<file path="src/rtl/fc_x_rd_if.sv">
// Control, RTM read-port and output-stream signals of fc_x_rd.
// The block itself uses the slave side; whoever drives it uses the master side.
interface fc_x_rd_if #(
    parameter int S         = 4,
    parameter int R         = 16,
    parameter int AW        = 12,
    parameter int OUT_BYTES = 16
);
    logic                   start_pulse;
    logic [AW-1:0]          x_addr;
    logic [AW:0]            x_len;
    logic                   busy;
    logic                   done_pulse;
    logic                   rtm_rd_vld;
    logic [S-1:0]           rtm_rd_en;
    logic [S*AW-1:0]        rtm_rd_addr;
    logic [S*R*8-1:0]       rtm_dout;
    logic [OUT_BYTES*8-1:0] out_data;
    logic                   out_vld;
    logic                   out_rdy;
    logic                   out_last;

    modport master (
        output start_pulse, x_addr, x_len, rtm_dout, out_rdy,
        input  busy, done_pulse, rtm_rd_vld, rtm_rd_en, rtm_rd_addr,
               out_data, out_vld, out_last
    );

    modport slave (
        input  start_pulse, x_addr, x_len, rtm_dout, out_rdy,
        output busy, done_pulse, rtm_rd_vld, rtm_rd_en, rtm_rd_addr,
               out_data, out_vld, out_last
    );
endinterface

</file>
<file path="src/rtl/fc_x_rd.sv">
// Reads FC input rows from RTM and streams each row as N OUT_BYTES-wide beats.
// Row reads are credit-gated against a small row FIFO so backpressure never drops data.
module fc_x_rd #(
    parameter int S         = 4,
    parameter int R         = 16,
    parameter int RTM_DEPTH = 4096,
    parameter int OUT_BYTES = 16,
    parameter int RD_LAT    = 2
) (
    input  logic     clk,
    input  logic     rst_n,
    fc_x_rd_if.slave bus
);
    localparam int AW     = $clog2(RTM_DEPTH);
    localparam int LW     = AW + 1;
    localparam int ROW_W  = S * R * 8;
    localparam int BEAT_W = OUT_BYTES * 8;
    localparam int N      = (S * R) / OUT_BYTES;
    localparam int KW     = (N > 1) ? $clog2(N) : 1;
    localparam int FD     = RD_LAT + 2;
    localparam int PW     = (FD > 1) ? $clog2(FD) : 1;
    localparam int CW     = $clog2(FD + 1);

    typedef enum logic [1:0] {IDLE, RUN, FIN} state_t;
    state_t state, state_nxt;

    logic [AW-1:0]            addr, issue_addr, rd_addr;
    logic [LW-1:0]            rows_left, rows_base, rows_out;
    logic [CW-1:0]            credits, count;
    logic [PW-1:0]            wr_ptr, rd_ptr;
    logic [KW-1:0]            k;
    logic [RD_LAT:0]          vld_pipe;
    logic [ROW_W-1:0]         mem [FD];
    logic [N-1:0][BEAT_W-1:0] head;
    logic start_ok, issue, push, fifo_vld, hs, beat_end, pop, last_beat;

    function automatic logic [AW-1:0] addr_inc(input logic [AW-1:0] a);
        return (a == AW'(RTM_DEPTH - 1)) ? '0 : a + AW'(1);
    endfunction

    function automatic logic [PW-1:0] ptr_inc(input logic [PW-1:0] p);
        return (p == PW'(FD - 1)) ? '0 : p + PW'(1);
    endfunction

    assign start_ok  = (state == IDLE) && bus.start_pulse;
    assign rows_base = start_ok ? bus.x_len : rows_left;
    assign push      = vld_pipe[RD_LAT];
    assign fifo_vld  = (count != '0);
    assign hs        = fifo_vld && bus.out_rdy;
    assign beat_end  = (k == KW'(N - 1));
    assign pop       = hs && beat_end;
    assign last_beat = fifo_vld && beat_end && (rows_out == LW'(1));

    // The first read goes out straight from IDLE so it lands in the cycle after start.
    always_comb begin
        issue      = 1'b0;
        issue_addr = addr;
        if (start_ok && (bus.x_len != '0)) begin
            issue      = 1'b1;
            issue_addr = bus.x_addr;
        end else if ((state == RUN) && (rows_left != '0) && (credits != '0)) begin
            issue = 1'b1;
        end
    end

    always_ff @(posedge clk or negedge rst_n) begin
        if (!rst_n) state <= IDLE;
        else        state <= state_nxt;
    end

    always_comb begin
        state_nxt = state;
        case (state)
            IDLE:    if (bus.start_pulse) state_nxt = (bus.x_len != '0) ? RUN : FIN;
            RUN:     if (hs && last_beat) state_nxt = FIN;
            FIN:     state_nxt = IDLE;
            default: state_nxt = IDLE;
        endcase
    end

    always_comb begin
        bus.busy       = (state == RUN);
        bus.done_pulse = (state == FIN);
    end

    // vld_pipe[0] is the registered read strobe; vld_pipe[RD_LAT] marks returning data.
    always_ff @(posedge clk or negedge rst_n) begin
        if (!rst_n) begin
            addr      <= '0;
            rd_addr   <= '0;
            rows_left <= '0;
            rows_out  <= '0;
            credits   <= CW'(FD);
            vld_pipe  <= '0;
            wr_ptr    <= '0;
            rd_ptr    <= '0;
            count     <= '0;
            k         <= '0;
        end else begin
            vld_pipe <= {vld_pipe[RD_LAT-1:0], issue};
            if (issue) begin
                addr      <= addr_inc(issue_addr);
                rd_addr   <= issue_addr;
                rows_left <= rows_base - LW'(1);
            end
            credits <= credits - CW'(issue) + CW'(pop);
            if (start_ok)  rows_out <= bus.x_len;
            else if (pop)  rows_out <= rows_out - LW'(1);
            if (push) wr_ptr <= ptr_inc(wr_ptr);
            if (pop)  rd_ptr <= ptr_inc(rd_ptr);
            count <= count + CW'(push) - CW'(pop);
            if (hs) k <= beat_end ? '0 : k + KW'(1);
        end
    end

    always_ff @(posedge clk) begin
        if (push) mem[wr_ptr] <= bus.rtm_dout;
    end

    assign head         = mem[rd_ptr];
    assign bus.out_vld  = fifo_vld;
    assign bus.out_data = fifo_vld ? head[k] : '0;
    assign bus.out_last = last_beat;
    assign bus.rtm_rd_vld = vld_pipe[0];

    for (genvar s = 0; s < S; s++) begin : g_slice
        assign bus.rtm_rd_en[s]             = vld_pipe[0];
        assign bus.rtm_rd_addr[s*AW +: AW]  = rd_addr;
    end
endmodule

</file>
<file path="src/flat_wrapper.sv">
// flat-port wrapper written by rule: the top's interface ports become plain ports
module fc_x_rd_flat 
#(
    parameter int S         = 4,
    parameter int R         = 16,
    parameter int RTM_DEPTH = 4096,
    parameter int OUT_BYTES = 16,
    parameter int RD_LAT    = 2
)
  (clk, rst_n, bus_start_pulse, bus_x_addr, bus_x_len, bus_rtm_dout, bus_out_rdy, bus_busy, bus_done_pulse, bus_rtm_rd_vld, bus_rtm_rd_en, bus_rtm_rd_addr, bus_out_data, bus_out_vld, bus_out_last);
  fc_x_rd_if #(.S(S), .R(R), .AW((12)), .OUT_BYTES(OUT_BYTES)) bus_i ();
  input  logic clk;
  input  logic rst_n;
  input wire logic [$bits(bus_i.start_pulse)-1:0] bus_start_pulse;
  input wire logic [$bits(bus_i.x_addr)-1:0] bus_x_addr;
  input wire logic [$bits(bus_i.x_len)-1:0] bus_x_len;
  input wire logic [$bits(bus_i.rtm_dout)-1:0] bus_rtm_dout;
  input wire logic [$bits(bus_i.out_rdy)-1:0] bus_out_rdy;
  output wire logic [$bits(bus_i.busy)-1:0] bus_busy;
  output wire logic [$bits(bus_i.done_pulse)-1:0] bus_done_pulse;
  output wire logic [$bits(bus_i.rtm_rd_vld)-1:0] bus_rtm_rd_vld;
  output wire logic [$bits(bus_i.rtm_rd_en)-1:0] bus_rtm_rd_en;
  output wire logic [$bits(bus_i.rtm_rd_addr)-1:0] bus_rtm_rd_addr;
  output wire logic [$bits(bus_i.out_data)-1:0] bus_out_data;
  output wire logic [$bits(bus_i.out_vld)-1:0] bus_out_vld;
  output wire logic [$bits(bus_i.out_last)-1:0] bus_out_last;
  assign bus_i.start_pulse = bus_start_pulse;
  assign bus_i.x_addr = bus_x_addr;
  assign bus_i.x_len = bus_x_len;
  assign bus_i.rtm_dout = bus_rtm_dout;
  assign bus_i.out_rdy = bus_out_rdy;
  assign bus_busy = bus_i.busy;
  assign bus_done_pulse = bus_i.done_pulse;
  assign bus_rtm_rd_vld = bus_i.rtm_rd_vld;
  assign bus_rtm_rd_en = bus_i.rtm_rd_en;
  assign bus_rtm_rd_addr = bus_i.rtm_rd_addr;
  assign bus_out_data = bus_i.out_data;
  assign bus_out_vld = bus_i.out_vld;
  assign bus_out_last = bus_i.out_last;
  fc_x_rd #(.S(S), .R(R), .RTM_DEPTH(RTM_DEPTH), .OUT_BYTES(OUT_BYTES), .RD_LAT(RD_LAT)) u_core (.clk(clk), .rst_n(rst_n), .bus(bus_i));
endmodule
</file>
<file path="config.mk">
export PLATFORM = asap7
export DESIGN_NAME = fc_x_rd_flat
export DESIGN_NICKNAME = d
export VERILOG_FILES = /design/src/rtl/fc_x_rd_if.sv /design/src/rtl/fc_x_rd.sv /design/src/flat_wrapper.sv
export SDC_FILE = /design/constraint.sdc
export NUM_CORES = 2
export LEC_CHECK = 0
export BUFFER_PORTS_ARGS = -buffer_cell BUFx3_ASAP7_75t_R
export CELL_PAD_IN_SITES_DETAIL_PLACEMENT = 1
export CELL_PAD_IN_SITES_GLOBAL_PLACEMENT = 1
export CORE_MARGIN = 2.5
export CORE_UTILIZATION = 35
export CORNER = BC
export CTS_CLUSTER_SIZE = 16
export DETAILED_ROUTE_END_ITERATION = 10
export GPL_TIMING_DRIVEN = 0
export PLACE_DENSITY_LB_ADDON = 0.15
export SYNTH_ARGS = -nofsm -noshare
export SYNTH_HDL_FRONTEND = slang
export SYNTH_SLANG_ARGS = --single-unit
</file>
<file path="constraint.sdc">
# times in ps, capacitances in fF
create_clock -name clk -period 360 [get_ports clk]
set_clock_uncertainty 10 [all_clocks]
set_input_delay 36 -clock clk [delete_from_list [all_inputs] [get_ports clk]]
set_output_delay 36 -clock clk [all_outputs]
set_load 2 [all_outputs]
</file>
==> summary.md <==
| Metric | Value |
|---|---|
| RePlAce Congestion | `around 0.60` |
| Headroom to the max-slew limit | `between 40 and 50%` |
| Iteration-0 DRC Markers | `around 2100` |
| Worst-path fanout max | `7` |
| Hold Path Sink | `u_core.rd_addr[4]$_DFFE_PN0P_` |
| Crit-path slowest cell | `DFFASRHQNx1` |
| Max Slew Vio Count | `0` |
| Wl on M2 | `~22000 um` |
| Max IR drop VDD | `between 10 and 15 mV` |
| IO buf count | `725` |
| Pwr dens | `35200 nW/um^2` |
| Largest stage delay, worst path | `between 50 and 60 ps` |
| Crit Path Category | `flop to output port` |
| Syn Inst Count | `11200` |
| Die height | `approximately 69 um` |
| Initial Utilization | `a little over a third` |
| Routed wl M4 | `between 4000 and 5000 um` |
| Reg clk slew, reported paths | `between 10 and 15 ps` |
| DRT Wirelength | `~56000 um` |
| Combinational power share | `a little under three fifths` |
| Worst EP arrival | `406 ps` |
| Setup TNS | `-10128 ps` |
| Sequential power share | `between 30% and 40%` |
| Synth Flop Type | `DFFHQNx1` |
| Via count | `between 100k and 150k` |
| Vias in the first global route | `112000` |
| RR Startpoint | `u_core.vld_pipe[2]$_DFF_PN0_` |
| Clock period minus worst slack | `roughly 450 ps` |
| Residual DRC count | `0` |
| Endpoints failing setup | `132` |
| Gr ovfl total | `0` |
| Clk root buf | `BUFx16f` |
| Finished Layout Cells | `approximately 17000` |
| TritonCTS clock tree | `done` |
| Worst setup EP type | `output port` |
| Antenna-violating nets left | `0` |
| Synthesis Warnings | `1` |
| Via-per-instance ratio | `~7.4` |
| WL M3 | `27500 um` |
| Hold Path Class | `input port to flop` |
| Hold path depth | `9` |
| FF-to-FF path depth | `8` |
| Sw Ratio | `a little under two fifths` |
| Final worst setup slack | `-92.0 ps` |
| Largest net degree at the start of global routing | `between 60 and 70` |
| Final hold vios | `0` |
| CTS Buf Count | `~150` |
| GRT Util Overall | `13.1%` |
| Pint | `42.0 mW` |
| Ports | `approximately 730` |
| Ant. Diodes | `0` |
| Area Growth Syn to Fin | `34.4%` |
| Die Width | `about 69 um` |
| P_sw | `approximately 25 mW` |
| Buffer depth of the longest clock path | `4` |
| Slew @ Worst Pin | `roughly 180 ps` |
| Fmax | `between 2000 and 2500 MHz` |
| Flop2flop setup slack | `-5 ps` |
| Core area | `~4000 sq um` |
| 1st-pass router iterations | `4` |
| Commonest non-fill, non-tap cell in the layout | `BUFx2` |
| Post-DP HPWL | `37700 um` |
| Fraction of registers with async set/reset | `about 3.2%` |
| Clock sinks | `2115` |
| CTS H-tree lvls | `4` |
| CP startpoint kind | `flop` |
| Crit-path cells | `BUFx6f > BUFx12f > BUFx16f > BUFx12f > BUFx3 > BUFx12f > NAND2x1 > OA211x2 > OA211x2 > OA21x2 > BUFx3` |
| Worst-Skew Late Latency | `slightly above 100 ps` |
| Avg Synthesized Cell Area | `roughly 0.13 sq um` |
| CP required | `between 300 and 400 ps` |
| Post-Place Setup Slack | `-67.0 ps` |
| Mapped Area | `around 1400 sq um` |
| Critical Path Most Common Cell | `BUFx12f` |
| Yosys reg bits | `between 2000 and 2500` |
| Die area | `around 4700 sq um` |
| Max-cap viol count | `0` |
| Status | `finished with violations` |
| Failing checks | `setup timing` |
| Seq/Total Area, Yosys | `44.0%` |
| Std-Cell Rows | `around 230` |
| Placed Cells | `between 10000 and 15000` |
| Static Leak | `roughly 1200 nW` |
| First-pass GRT wire length | `around 74000 um` |
| Fraction of layout cells with a size suffix above 1 | `~47%` |
| Fin util | `47.4%` |
| Crit share post-route | `126%` |
| RSZ-0062 raised after global routing | `true` |
| Netlist cell types | `34` |
| R2R Path End | `u_core.mem[2][364]$_DFFE_PP_` |
| Most used cells in the layout excluding fill and tap cells | `BUFx2, AO21x1, NOR2x1` |
| Clock share of power | `between 10 and 15%` |
| Final net count | `roughly 17000` |
| Layout filler cell count | `roughly 28000` |
| HP Start | `bus_x_addr[4]` |
| Wire per inst | `approximately 3.2 um` |
-- state kept, by name, summed over array words and instances, names as in the netlist --
signal            count
u_core.mem         2048
u_core.rows_left     13
u_core.rows_out      13
u_core.addr          12
u_core.rd_addr       12
u_core.count          3
u_core.credits        3
u_core.vld_pipe       3
u_core.k              2
u_core.rd_ptr         2
u_core.state          2
u_core.wr_ptr         2
-- cell type report --
class                      instances  area (sq um)  share of cell area [%]
buffer                           951          83.5                    4.39
tie                               67          2.93                   0.154
timing repair buffer            4966           380                    20.0
tap                              704          20.5                    1.08
clock buffer                     171          68.6                    3.61
sequential                      2115           623                    32.7
inverter                         686          30.2                    1.59
multi-input combinational       7467           693                    36.4
clock inverter                     8          1.50                  0.0789
-- how the worst max path moves through the flow --
stage	cells past startpoint	startpoint	endpoint
2_1_floorplan	12	bus_x_len[12]	u_core.credits[2]$_DFF_PN1_
3_3_place_gp	9	u_core.rd_ptr[0]$_DFFE_PN0P_	bus_out_data[42]
3_5_place_dp	9	u_core.rd_ptr[0]$_DFFE_PN0P_	bus_out_data[42]
4_1_cts	10	u_core.rd_ptr[0]$_DFFE_PN0P_	bus_out_data[17]
5_1_grt	11	u_core.rd_ptr[0]$_DFFE_PN0P_	bus_out_data[19]
6_report	11	u_core.rd_ptr[0]$_DFFE_PN0P_	bus_out_data[21]
-- power groups by stage --
stage               registers [mW]  clock network (mW)  logic, mW
floorplan                     20.6                   0       25.7
global placement              20.8                   0       32.2
detailed placement            20.9                   0       32.5
CTS                           20.6                9.25       35.6
global route                  20.9                9.52       38.4
finish                        20.7                9.23       37.0
-- critical path: cells and delay by family, from the launching register on --
kind / cells / cell delay, ps
simple gates: 1 / 8
flops: 1 / 54
buf+inv: 7 / 135
compound gates: 3 / 59
-- logic make-up (layout without fill, tap and decap cells) --
family          after synthesis  after routing  synth area share (%)
fa+ha+maj                     2              2                0.0288
xor+xnor                     37             37                 0.419
other cells                   1             67               0.00309
simple gates               3348           3348                  20.8
compound gates             4080           4080                  27.7
flops                      2115           2115                  44.0
buf+inv                    1640           6782                  7.06
-- layer usage --
metal  share of wire (%)  GRT usage [%]
M7                     0              0
M5                   2.9           3.40
M4                   8.8           4.19
M2                    39           29.2
M6                     0              0
M3                    50           26.9
-- metrics by stage --
stage	instance area (sq um)	power (mW)	hold slack (ps)
6_report	1900	67.0	6.20
5_1_grt	1900	68.8	-0.868
4_1_cts	1780	65.4	-83.6
3_5_place_dp	1500	53.4	25.3
3_3_place_gp	1500	53.0	24.9
2_1_floorplan	1420	46.3	0.208
-- cell usage after synthesis (5+ instances only) --
| cell type | instances | area share (%) |
|---|---|---|
| AND2x2 | 529 | 3.3 |
| AND3x1 | 27 | 0.17 |
| AND4x1 | 17 | 0.12 |
| AO21x1 | 2726 | 17 |
| AOI21x1 | 10 | 0.082 |
| BUFx2 | 943 | 4.9 |
| BUFx3 | 6 | 0.037 |
| DFFASRHQNx1 | 67 | 1.8 |
| DFFHQNx1 | 2048 | 42 |
| INVx1 | 686 | 2.1 |
| NAND2x1 | 547 | 3.4 |
| NOR2x1 | 2064 | 13 |
| OA211x2 | 786 | 6.5 |
| OA21x2 | 278 | 2.0 |
| OAI21x1 | 272 | 2.2 |
| OR2x2 | 8 | 0.049 |
| OR3x1 | 140 | 0.87 |
| OR4x1 | 5 | 0.036 |
| XNOR2x2 | 25 | 0.28 |
| XOR2x2 | 12 | 0.14 |
-- timing repair --
| action | in CTS | in global routing |
|---|---|---|
| cloned | 20 | 6 |
| hold endpoints to repair | 2176 | 1024 |
| setup buffers | 44 | 24 |
| hold buffers | 2593 | 1555 |
| pin swaps | 28 | 20 |
| resized for setup | 513 | 84 |
| endpoints found under the setup margin | 143 | 308 |
No activity file was read; power rests on OpenSTA's default activity.
